$ cat src/rtl/if_fetch_stage_if.sv
// Bundle between the fetch stage, the instruction ROM and the hazard/EX logic.
// master = fetch stage, slave = the surrounding pipeline and ROM.
interface if_fetch_stage_if #(
  parameter int ADDR_WIDTH = 7,
  parameter int DATA_WIDTH = 32
);
  logic                  stall;
  logic                  redirect_valid;
  logic [31:0]           redirect_pc;
  logic [ADDR_WIDTH-1:0] imem_addr;
  logic [DATA_WIDTH-1:0] imem_data;
  logic [31:0]           pc;
  logic [31:0]           if_id_pc;
  logic [DATA_WIDTH-1:0] if_id_instr;
  logic                  if_id_valid;
  logic                  halted;
  logic [31:0]           fetch_count;

  modport master (
    input  stall, redirect_valid, redirect_pc, imem_data,
    output imem_addr, pc, if_id_pc, if_id_instr, if_id_valid, halted, fetch_count
  );

  modport slave (
    output stall, redirect_valid, redirect_pc, imem_data,
    input  imem_addr, pc, if_id_pc, if_id_instr, if_id_valid, halted, fetch_count
  );
endinterface

$ cat src/rtl/if_fetch_stage.sv
// Instruction-fetch stage: owns the PC, addresses the combinational ROM and
// fills the IF/ID register; handles stall, EX redirect and EBREAK halt.
//
// state  | meaning
// BOOT   | one cycle after reset, PC held, bubble issued
// RUN    | normal fetch, honours redirect > stall > fetch
// HALTED | EBREAK issued, bubbles until a redirect arrives
module if_fetch_stage #(
  parameter int          ADDR_WIDTH = 7,
  parameter int          DATA_WIDTH = 32,
  parameter logic [31:0] RESET_PC   = 32'h0000_0000
) (
  input  logic              clk_i,
  input  logic              rst_i,
  if_fetch_stage_if.master  fetch_io
);

  localparam logic [DATA_WIDTH-1:0] NOP    = DATA_WIDTH'(32'h0000_0013);
  localparam logic [DATA_WIDTH-1:0] EBREAK = DATA_WIDTH'(32'h0010_0073);

  typedef enum logic [1:0] {
    BOOT   = 2'd0,
    RUN    = 2'd1,
    HALTED = 2'd2
  } state_e;

  state_e                state_q, state_d;
  logic [31:0]           pc_q, pc_d;
  logic [31:0]           if_id_pc_q, if_id_pc_d;
  logic [DATA_WIDTH-1:0] if_id_instr_q, if_id_instr_d;
  logic                  if_id_valid_q, if_id_valid_d;
  logic [31:0]           fetch_count_q, fetch_count_d;
  logic                  bubble;

  always_ff @(posedge clk_i) begin
    if (rst_i) begin
      state_q       <= BOOT;
      pc_q          <= RESET_PC;
      if_id_pc_q    <= '0;
      if_id_instr_q <= NOP;
      if_id_valid_q <= 1'b0;
      fetch_count_q <= '0;
    end else begin
      state_q       <= state_d;
      pc_q          <= pc_d;
      if_id_pc_q    <= if_id_pc_d;
      if_id_instr_q <= if_id_instr_d;
      if_id_valid_q <= if_id_valid_d;
      fetch_count_q <= fetch_count_d;
    end
  end

  always_comb begin
    state_d       = state_q;
    pc_d          = pc_q;
    if_id_pc_d    = if_id_pc_q;
    if_id_instr_d = if_id_instr_q;
    if_id_valid_d = if_id_valid_q;
    fetch_count_d = fetch_count_q;
    bubble        = 1'b0;

    unique case (state_q)
      BOOT: begin
        state_d = RUN;
        bubble  = 1'b1;
      end
      RUN: begin
        if (fetch_io.redirect_valid) begin
          pc_d   = fetch_io.redirect_pc & ~32'h3;
          bubble = 1'b1;
        end else if (!fetch_io.stall) begin
          if_id_instr_d = fetch_io.imem_data;
          if_id_pc_d    = pc_q;
          if_id_valid_d = 1'b1;
          fetch_count_d = fetch_count_q + 32'd1;
          // EBREAK is issued but the PC parks on it
          if (fetch_io.imem_data == EBREAK) state_d = HALTED;
          else                              pc_d    = pc_q + 32'd4;
        end
      end
      HALTED: begin
        bubble = 1'b1;
        if (fetch_io.redirect_valid) begin
          state_d = RUN;
          pc_d    = fetch_io.redirect_pc & ~32'h3;
        end
      end
      default: begin
        state_d = BOOT;
        bubble  = 1'b1;
      end
    endcase

    if (bubble) begin
      if_id_pc_d    = '0;
      if_id_instr_d = NOP;
      if_id_valid_d = 1'b0;
    end
  end

  assign fetch_io.imem_addr   = pc_q[ADDR_WIDTH+1:2];
  assign fetch_io.pc          = pc_q;
  assign fetch_io.if_id_pc    = if_id_pc_q;
  assign fetch_io.if_id_instr = if_id_instr_q;
  assign fetch_io.if_id_valid = if_id_valid_q;
  assign fetch_io.halted      = (state_q == HALTED);
  assign fetch_io.fetch_count = fetch_count_q;

endmodule

$ cat src/flat_wrapper.sv
// flat-port wrapper written by rule: the top's interface ports become plain ports
module if_fetch_stage_flat 
#(
  parameter int          ADDR_WIDTH = 7,
  parameter int          DATA_WIDTH = 32,
  parameter logic [31:0] RESET_PC   = 32'h0000_0000
)
  (clk_i, rst_i, fetch_io_stall, fetch_io_redirect_valid, fetch_io_redirect_pc, fetch_io_imem_data, fetch_io_imem_addr, fetch_io_pc, fetch_io_if_id_pc, fetch_io_if_id_instr, fetch_io_if_id_valid, fetch_io_halted, fetch_io_fetch_count);
  if_fetch_stage_if #(.ADDR_WIDTH(ADDR_WIDTH), .DATA_WIDTH(DATA_WIDTH)) fetch_io_i ();
  input  logic clk_i;
  input  logic rst_i;
  input wire logic [$bits(fetch_io_i.stall)-1:0] fetch_io_stall;
  input wire logic [$bits(fetch_io_i.redirect_valid)-1:0] fetch_io_redirect_valid;
  input wire logic [$bits(fetch_io_i.redirect_pc)-1:0] fetch_io_redirect_pc;
  input wire logic [$bits(fetch_io_i.imem_data)-1:0] fetch_io_imem_data;
  output wire logic [$bits(fetch_io_i.imem_addr)-1:0] fetch_io_imem_addr;
  output wire logic [$bits(fetch_io_i.pc)-1:0] fetch_io_pc;
  output wire logic [$bits(fetch_io_i.if_id_pc)-1:0] fetch_io_if_id_pc;
  output wire logic [$bits(fetch_io_i.if_id_instr)-1:0] fetch_io_if_id_instr;
  output wire logic [$bits(fetch_io_i.if_id_valid)-1:0] fetch_io_if_id_valid;
  output wire logic [$bits(fetch_io_i.halted)-1:0] fetch_io_halted;
  output wire logic [$bits(fetch_io_i.fetch_count)-1:0] fetch_io_fetch_count;
  assign fetch_io_i.stall = fetch_io_stall;
  assign fetch_io_i.redirect_valid = fetch_io_redirect_valid;
  assign fetch_io_i.redirect_pc = fetch_io_redirect_pc;
  assign fetch_io_i.imem_data = fetch_io_imem_data;
  assign fetch_io_imem_addr = fetch_io_i.imem_addr;
  assign fetch_io_pc = fetch_io_i.pc;
  assign fetch_io_if_id_pc = fetch_io_i.if_id_pc;
  assign fetch_io_if_id_instr = fetch_io_i.if_id_instr;
  assign fetch_io_if_id_valid = fetch_io_i.if_id_valid;
  assign fetch_io_halted = fetch_io_i.halted;
  assign fetch_io_fetch_count = fetch_io_i.fetch_count;
  if_fetch_stage #(.ADDR_WIDTH(ADDR_WIDTH), .DATA_WIDTH(DATA_WIDTH), .RESET_PC(RESET_PC)) u_core (.clk_i(clk_i), .rst_i(rst_i), .fetch_io(fetch_io_i));
endmodule
$ cat config.mk
export PLATFORM = asap7
export DESIGN_NAME = if_fetch_stage_flat
export DESIGN_NICKNAME = d
export VERILOG_FILES = /design/src/rtl/if_fetch_stage_if.sv /design/src/rtl/if_fetch_stage.sv /design/src/flat_wrapper.sv
export SDC_FILE = /design/constraint.sdc
export NUM_CORES = 1
export LEC_CHECK = 0
export BUFFER_PORTS_ARGS = -buffer_cell BUFx2_ASAP7_75t_R
export CORE_ASPECT_RATIO = 0.6
export CORE_MARGIN = 3
export CORE_UTILIZATION = 49
export CORNER = BC
export CTS_CLUSTER_SIZE = 30
export DETAILED_ROUTE_END_ITERATION = 10
export GPL_TIMING_DRIVEN = 0
export PLACE_DENSITY_LB_ADDON = 0.08
export SLEW_MARGIN = 30
export SYNTH_ARGS = -nofsm -noshare
export SYNTH_HDL_FRONTEND = slang
export SYNTH_SLANG_ARGS = --single-unit
$ cat constraint.sdc
# times in ps, capacitances in fF
create_clock -name clk_i -period 250 [get_ports clk_i]
set_clock_uncertainty 5 [all_clocks]
set_input_delay 25 -clock clk_i [delete_from_list [all_inputs] [get_ports clk_i]]
set_output_delay 25 -clock clk_i [all_outputs]
set_load 1 [all_outputs]
==> results.toml, run 1 <==
[outcome]
status = "complete, but fails checks"
violations = "negative setup slack"

[worst_setup_path]
cp.required_ps = 304
cp-start-kind = "register"
r2r-start = "u_core.fetch_io.pc[7]$_SDFFE_PP0P_"
crit_arrival_ps = 305
crit_path_start = "u_core.fetch_io.pc[7]$_SDFFE_PP0P_"
critPathKind = "reg2reg"
cp_max_fo = 7
end_kind = "register"

[placed_design]
dpl_worst_slack_ps = -18.9
dp_hpwl_um = 2380
dp.cells = 1054
io_buffers = 197
globalplace.congestion = 0.614

[clocking]
root_buffer = "BUFx4"
tritoncts = "done"
worstSkewPairLatency_ps = 64
cts.path.max_buffers = 2
clk_pin_slew_ps = 12
cts_inserted_buffers = 17
cts-htree-levels = 4
clock_sinks = 127

[finish]
postLayoutCoreUtil_pct = 68.9
ff_latch_area_um2 = 37.0
syn2layout_area_growth_pct = 36.9
layout-drive-gt1-share_pct = 51.6
multiInputGateArea_um2 = 47.0
stdcell_count = 1230
nets = 1207
fill_cells = 1053
antenna_cells = 0

[floorplan]
std_cell_rows = 39
coreArea_um2 = 189
die_h_um = 16.8
die-width_um = 24.0
initial_utilization_pct = 50.3
die_area_um2 = 402
io_pins = 205

[timing]
tightest_slew_ps = 54.0
hold_violations = 0
finalCriticalPeriod_ps = 252
slew_headroom_pct = 83.1
rsz0062_at_grt = "true"
worst_slack_ps = -1.57
fin_tns_setup_ps = -2.23
fmax_ghz = 3.97
setup_viol = 2
slew_viol_final = 0
period_share_pct = 101

[drt]
post_drt_wl_per_cell_um = 2.53
wl_um = 3110
viasPerCell = 7.28
drt_first_pass_iters = 4
drcViolationCount = 0
postRouteAntennaNets = 0
vias = 8955
drt_iter0_drc = 248

[power_and_ir_drop]
ir_drop_mv = 6.46
leakage_nw = 86.6
total_power_mw = 2.21
power_density_mw_per_mm2 = 17000

[job]
max_cap_viol_count = 0

[synth]
yosys_warnings = 1
synth_largest_type_area_fraction_pct = 39.0
synth-seq-cells = 127
syn-instance-count = 776
syn_area_um2 = 95.0
synthTopCellsByCount = "143 x INVx1, 127 x DFFHQNx1, 74 x NAND2x1"
syn_avg_cell_area_um2 = 0.122
seq_area_frac_synth_pct = 39.0
yosys.cell_count.top_type = "INVx1"
synth.largest_area_cell = "DFFHQNx1"
ys_types = 31
async_reset_ff_share_pct = 0
yosys-top-cells-area = "DFFHQNx1 39%, OA211x2 8.6%, NAND2x1 6.8%, INVx1 6.6%, BUFx2 4.8%"
synth_flop_cell = "DFFHQNx1"

[global_routing]
grt_pass1_wl_um = 4490
first_global_vias = 7816
grt_use_total_pct = 8.94
grt_max_degree = 17
gr-total-overflow = 0

[worst_hold_path]
min_from = "fetch_io_imem_data[24]"
hold_class = "in2reg"
[power breakdown]
part | internal [mW] | switching, mW
clock network | 0.789 | 0.353
logic | 0.130 | 0.125
registers | 0.791 | 0.0201
[cells in the final DEF (no fill, tap or decap), drive strengths merged, types with 10 or more instances in the layout]
master / count
AND2: 26
OR2: 10
AND3: 22
AO21: 20
XNOR2: 19
NOR2: 25
OR4: 36
NAND2: 74
INV: 149
OR5: 17
DFFHQN: 127
OA211: 70
OAI21: 12
AO32: 20
OA21: 19
BUF: 431
OR3: 29
AO22: 11
[per-layer routing]
metal	vias up	GRT usage (%)	wire length, um
M3	762	15.2	1250
M1	3370	-	-
M5	0	3.55	201
M2	4670	20.6	1210
M6	0	0	0
M7	-	0	0
M4	153	4.71	449
[worst max-delay path: stages, from the launching register on]
cell	delay [ps]
DFFHQNx1	55
OR3x1	43
OR4x1	37
OR4x2	34
OA211x2	26
AO221x1	21
OA211x2	25
[stage by stage]
step / cell area (um2) / hold WS [ps]
floorplan: 95.2 / 23.6
global placement: 112 / 36.9
detailed placement: 112 / 37.1
CTS: 129 / 0.0205
global route: 130 / 0.0700
finish: 130 / 1.89
[logic make-up (layout without fill, tap and decap cells)]
logic type	after synthesis	in the layout	share of synthesized area (%)
compound gates	178	178	22.3
other cells	1	4	0.0460
buf+inv	207	580	11.6
simple gates	244	244	23.8
flops	127	127	39.0
xor+xnor	19	19	3.21
[area by class of cell]
| class | instances | area share, % |
|---|---|---|
| Buffer | 64 | 3.81 |
| Tap cell | 78 | 1.75 |
| Timing Repair Buffer | 341 | 19.4 |
| Clock buffer | 26 | 5.14 |
| Multi-Input combinational cell | 441 | 36.1 |
| Clock inverter | 6 | 0.359 |
| Tie cell | 4 | 0.134 |
| Inverter | 143 | 4.81 |
| Sequential cell | 127 | 28.5 |
[worst paths after layout]
check                                                                    end  slack, ps  cells after the start
worst max register to register           u_core.fetch_io.pc[29]$_SDFFE_PP0P_         -2                      6
worst min register to register           u_core.fetch_io.pc[12]$_SDFFE_PP0P_         40                      1
worst min-delay path            u_core.fetch_io.if_id_instr[24]$_SDFFE_PP0P_          2                      4
worst max-delay path                     u_core.fetch_io.pc[29]$_SDFFE_PP0P_         -2                      6
[sequential cells by signal, summed over array words and instances, names as in the netlist]
name / flops
u_core.fetch_io.if_id_pc: 30
u_core.fetch_io.pc: 30
u_core.fetch_io.if_id_instr: 32
u_core.fetch_io.fetch_count: 32
u_core.state_q: 2
u_core.fetch_io.if_id_valid: 1
[repair_timing]
item | in CTS | in global routing
endpoints found under the setup margin | 7 | 12
setup buffers | 10 | 12
pin swaps | 5 | 11
gates cloned | 0 | 0
endpoints found under the hold margin | 64 | 2
hold buffers | 120 | 2
resized for setup | 4 | 6
(Power assumes the default switching activity.)
==> inputs of run 2 (changes only) <==
PLACE_DENSITY = 0.78   (was not set)
PLACE_DENSITY_LB_ADDON = not set   (was 0.08)
==> run 2 against run 1 <==
  * The run now ends clean
  * Worst setup slack better by 2.2 ps
  * Critical path depth up 1
  * Routed wire length hardly changed
  * Die area is the same
  * Maximum frequency rose by 0.87%
  * Core utilization is 0.26 points lower
  * Sequential share of layout area up 0.12 points
  * Non-clock buffer count is 14 higher
  * Largest cell class unchanged
==> results.toml, run 2 (synthesis gave the netlist of run 1 again) <==
[worst_setup_path]
crit_family = "simple AND/OR/NAND/NOR gates"
cp_slowest_cell = "DFFHQNx1"
cp.required_ps = 304
cp_max_fo = 3
path_buf_inv = 1
end_kind = "register"
cp-start-kind = "register"
crit_arrival_ps = 303
cp_slowest_stage_delay_ps = 41
crit_path_cell_trace = "OR5x1, BUFx6f, OR4x2, OR4x2, OA211x2, AO221x1, OA211x2"
critPathKind = "reg2reg"

[drt]
postRouteAntennaNets = 0
drt_first_pass_iters = 4
dr_wl_m3_um = 1310
wl_m4_um = 556
post_drt_wl_per_cell_um = 2.50
vias = 8885
viasPerCell = 7.14
drt_iter0_drc = 330
wl_m2_um = 1090
drcViolationCount = 0
wl_um = 3120

[finish]
finalInstanceArea_um2 = 130
ff_latch_area_um2 = 37.1
final_cell_mix = "399 x BUFx2, 142 x INVx1, 125 x DFFHQNx1"
syn2layout_area_growth_pct = 36.4
antenna_cells = 0
layout-drive-gt1-share_pct = 52.2
multiInputGateArea_um2 = 47.0
postLayoutCoreUtil_pct = 68.7
fill_cells = 980
final_common_cell = "BUFx2"
nets = 1221

[power_and_ir_drop]
power_density_mw_per_mm2 = 15500
power_frac_clock_pct = 46.5
p_int_mw = 1.50
ir_drop_mv = 7.68
total_power_mw = 2.00
leakage_nw = 85.0
power.switching_uw = 500
swShare_pct = 24.9
power_frac_seq_pct = 40.5
p_comb_share_pct = 13.0

[placed_design]
io_buffers = 197
dp_hpwl_um = 2320
globalplace.congestion = 0.584
placed_cell_area_um2 = 112

[floorplan]
die_h_um = 16.8
coreArea_um2 = 189
initial_utilization_pct = 50.3
die_area_um2 = 402
io_pins = 205
die-width_um = 24.0
std_cell_rows = 39

[global_routing]
grt_use_total_pct = 8.79
grt_max_degree = 17
first_global_vias = 7830
grt_pass1_wl_um = 4450
gr-total-overflow = 0

[timing]
slew_viol_final = 0
setup_viol = 0
hold_violations = 0
tightest_slew_ps = 52.5
finalCriticalPeriod_ps = 249
rsz0062_at_grt = "true"
period_share_pct = 99.8
fmax_ghz = 4.01
slew_headroom_pct = 83.6

[clocking]
cts-htree-levels = 4
worstSkewPairLatency_ps = 64
clock_sinks = 127
tritoncts = "done"
cts_inserted_buffers = 17
cts.path.max_buffers = 2
root_buffer = "BUFx4"
clk_pin_slew_ps = 12

[job]
max_cap_viol_count = 0

[worst_hold_path]
hold_class = "in2reg"

[outcome]
status = "finished, final reports clean"
run 2: cell count changes in the layout (fill, tap and decap cells not counted):
| cell | before | now |
|---|---|---|
| BUFx2 | 379 | 399 |
| INVx2 | 0 | 1 |
| DFFHQNx2 | 1 | 2 |
| BUFx12 | 3 | 2 |
| INVx6 | 0 | 1 |
| BUFx3 | 21 | 15 |
| DFFHQNx1 | 126 | 125 |
| OR4x2 | 8 | 6 |
| BUFx24 | 6 | 2 |
| INVx1 | 143 | 142 |
| OR4x1 | 28 | 30 |
| INVx5 | 1 | 3 |
| BUFx4f | 0 | 2 |
run 2: through the flow:
stage                     setup TNS (ps)  worst slack, ps  hold slack (ps)  instances
final                                  0            0.599             2.68       1244
after global routing               -14.3            -4.62           -0.128       1244
after CTS                              0            0.260           0.0708       1210
after detailed placement           -64.9            -20.0             37.2       1054
after global placement             -58.2            -19.4             37.0       1054
after floorplan                    -9.65            -9.65             23.6        779
run 2: power by group through the flow:
stage               Combinational [mW]  Sequential (mW)  Clock [mW]
finish                           0.260            0.811       0.932
global route                     0.272            0.811       0.959
CTS                              0.249            0.811       0.931
detailed placement               0.208            0.834           0
global placement                 0.207            0.834           0
floorplan                        0.136            0.831           0
run 2: metal layers:
layer	vias up	global-route usage, %
M7	-	0
M6	0	0
M5	2	2.96
M4	137	6.28
M3	776	15.2
M2	4572	18.9
M1	3398	-
run 2: final cells by class:
cell class	count	share of cell area, %
timing repair buffer	356	20.3
inverter	143	4.84
tap	78	1.75
clock buffer	23	3.81
clock inverter	9	0.607
sequential	127	28.6
multi-input combinational	441	36.2
buffer	63	3.71
tie	4	0.135
run 2: worst paths after layout:
check | startpoint | cells after the start | endpoint | slack [ps]
hold / removal | fetch_io_redirect_pc[8] | 5 | u_core.fetch_io.pc[8]$_SDFFE_PP0P_ | 3
setup / recovery | u_core.fetch_io.pc[6]$_SDFFE_PP0P_ | 7 | u_core.fetch_io.pc[29]$_SDFFE_PP0P_ | 0.6
setup reg to reg | u_core.fetch_io.pc[6]$_SDFFE_PP0P_ | 7 | u_core.fetch_io.pc[29]$_SDFFE_PP0P_ | 0.6
hold reg to reg | u_core.fetch_io.pc[12]$_SDFFE_PP0P_ | 1 | u_core.fetch_io.pc[12]$_SDFFE_PP0P_ | 41
run 2: worst min-delay path, cell delays in order:
cell and delay (ps):
BUFx2 11, BUFx2 12, BUFx2 13, OAI21x1 8, AOI221x1 11
run 2: what timing repair did:
action	in CTS	in global routing
endpoints found under the hold margin	63	28
pin swaps	5	12
resized for setup	3	6
hold buffers	114	28
setup buffers	10	7
endpoints found under the setup margin	5	12
==> inputs of run 3 (changes only) <==
SETUP_SLACK_MARGIN = 2.0   (was not set)
==> run 3 against run 2 <==
  * The run now ends with negative setup slack unresolved
  * Maximum frequency fell by 0.56%
  * Routed wire length fell by 1.6%
  * Sequential share of layout area rose by 0.20 points
  * Sequential power barely moved
  * Worst hold slack got worse by 1.9 ps
  * Worst setup slack got worse by 1.4 ps
  * Non-clock buffer count fell by 16
  * Register-to-register slack barely moved
  * Count of clock-buffer cells in the layout fell by 3
  * Final area fell by 0.73%
  * Via count fell by 0.36%
  * Clock power fell by 1%
==> results.toml, run 3 (synthesis gave the netlist of run 1 again) <==
[outcome]
status = "complete, but fails checks"
violations = "negative setup slack"

[timing]
fin_tns_setup_ps = -1.28
slew_viol_final = 0
worst_slack_ps = -0.812
finalCriticalPeriod_ps = 251
tightest_slew_ps = 56.7
fmax_ghz = 3.99
rsz0062_at_grt = "true"
period_share_pct = 100
slew_headroom_pct = 82.3
hold_violations = 0
setup_viol = 3
hold_slack_ps = 0.743

[worst_setup_path]
cp_slowest_stage_delay_ps = 44
critPathKind = "reg2reg"
cp_max_fo = 4
crit_family = "simple AND/OR/NAND/NOR gates"
crit_path_start = "u_core.fetch_io.pc[4]$_SDFFE_PP0P_"
path_buf_inv = 1
crit_path_cell_trace = "OR5x1, BUFx6f, OR4x2, OR4x2, OA211x2, AO221x1, OA211x2"
crit_arrival_ps = 307
end_kind = "register"
cp.required_ps = 306
r2r-start = "u_core.fetch_io.pc[4]$_SDFFE_PP0P_"
cp-start-kind = "register"
cp_slowest_cell = "DFFHQNx1"

[power_and_ir_drop]
ir_drop_mv = 5.95
power_density_mw_per_mm2 = 15400
leakage_nw = 84.6

[global_routing]
grt_max_degree = 17
grt_pass1_wl_um = 4430
first_global_vias = 7918
grt_use_total_pct = 8.77
gr-total-overflow = 0

[placed_design]
placed_cell_area_um2 = 112
io_buffers = 197
dp_hpwl_um = 2300
globalplace.congestion = 0.589
dpl_worst_slack_ps = -19.7

[drt]
dr_wl_m3_um = 1230
drt_iter0_drc = 216
drcViolationCount = 0
drt_first_pass_iters = 4
wl_um = 3070
wl_m4_um = 558
viasPerCell = 7.21
postRouteAntennaNets = 0
post_drt_wl_per_cell_um = 2.50
wl_m2_um = 1090
vias = 8853
highest_layer = "M5"

[finish]
layout-drive-gt1-share_pct = 51.5
fill_cells = 988
antenna_cells = 0
final_common_cell = "BUFx2"
finalInstanceArea_um2 = 129
syn2layout_area_growth_pct = 35.4
final_cell_mix = "382 x BUFx2, 143 x INVx1, 126 x DFFHQNx1"
nets = 1205

[floorplan]
initial_utilization_pct = 50.3
std_cell_rows = 39
coreArea_um2 = 189
die_area_um2 = 402
die_h_um = 16.8
die-width_um = 24.0
io_pins = 205

[clocking]
clock_sinks = 127
root_buffer = "BUFx4"
cts-htree-levels = 4
clk_pin_slew_ps = 12
worstSkewPairLatency_ps = 64
cts_inserted_buffers = 17
cts.path.max_buffers = 2
tritoncts = "done"

[job]
max_cap_viol_count = 0

[worst_hold_path]
hold_class = "in2reg"
min_from = "fetch_io_redirect_pc[8]"
==> run 3: worst reg2reg max path: stages, from the launching register on <==
cell,delay (ps)
DFFHQNx1,44
OR5x1,41
BUFx6f,17
OR4x2,34
OR4x2,33
OA211x2,27
AO221x1,21
OA211x2,25
==> run 3: metal layers <==
metal	vias to the layer above	global-route usage, %
M7	-	0
M6	0	0
M5	0	3.33
M4	139	5.84
M3	819	14.7
M2	4529	19.4
M1	3366	-
==> run 3: stage by stage <==
step	power [mW]	instances	utilization, %
finish	1.99	1228	68.1
global route	2.03	1228	68.1
CTS	1.98	1212	67.4
detailed placement	1.04	1054	59.2
global placement	1.04	1054	59.2
floorplan	0.967	779	-
==> run 3: area by class of cell <==
| type | count | area, um2 | area share, % |
|---|---|---|---|
| Buffer | 64 | 4.96 | 3.85 |
| Clock buffer | 20 | 4.48 | 3.48 |
| Clock inverter | 12 | 1.36 | 1.05 |
| Inverter | 143 | 6.25 | 4.86 |
| Multi-Input combinational cell | 441 | 47.0 | 36.5 |
| Sequential cell | 127 | 37.0 | 28.8 |
| Tap cell | 78 | 2.27 | 1.77 |
| Tie cell | 4 | 0.175 | 0.136 |
| Timing Repair Buffer | 339 | 25.1 | 19.5 |
==> run 3: power breakdown <==
| group | internal [mW] | switching [mW] | leakage (nW) |
|---|---|---|---|
| registers | 0.791 | 0.0196 | 20.8 |
| logic | 0.131 | 0.125 | 58.5 |
| clock network | 0.545 | 0.376 | 5.24 |
| total | 1.47 | 0.520 | 84.6 |
==> run 3: what timing repair did <==
item / in CTS / in global routing
hold endpoints to repair: 63 / 9
gates resized for setup: 4 / 3
hold buffers: 116 / 9
endpoints found under the setup margin: 7 / 15
setup buffers: 10 / 7
pin swaps: 8 / 6
==> run 3: final timing paths <==
path	to	slack [ps]	depth (start not counted)
worst max register to register	u_core.fetch_io.pc[29]$_SDFFE_PP0P_	-0.8	7
worst min register to register	u_core.fetch_io.pc[12]$_SDFFE_PP0P_	39	1
worst max-delay path	u_core.fetch_io.pc[29]$_SDFFE_PP0P_	-0.8	7
worst min-delay path	u_core.fetch_io.pc[8]$_SDFFE_PP0P_	0.7	5
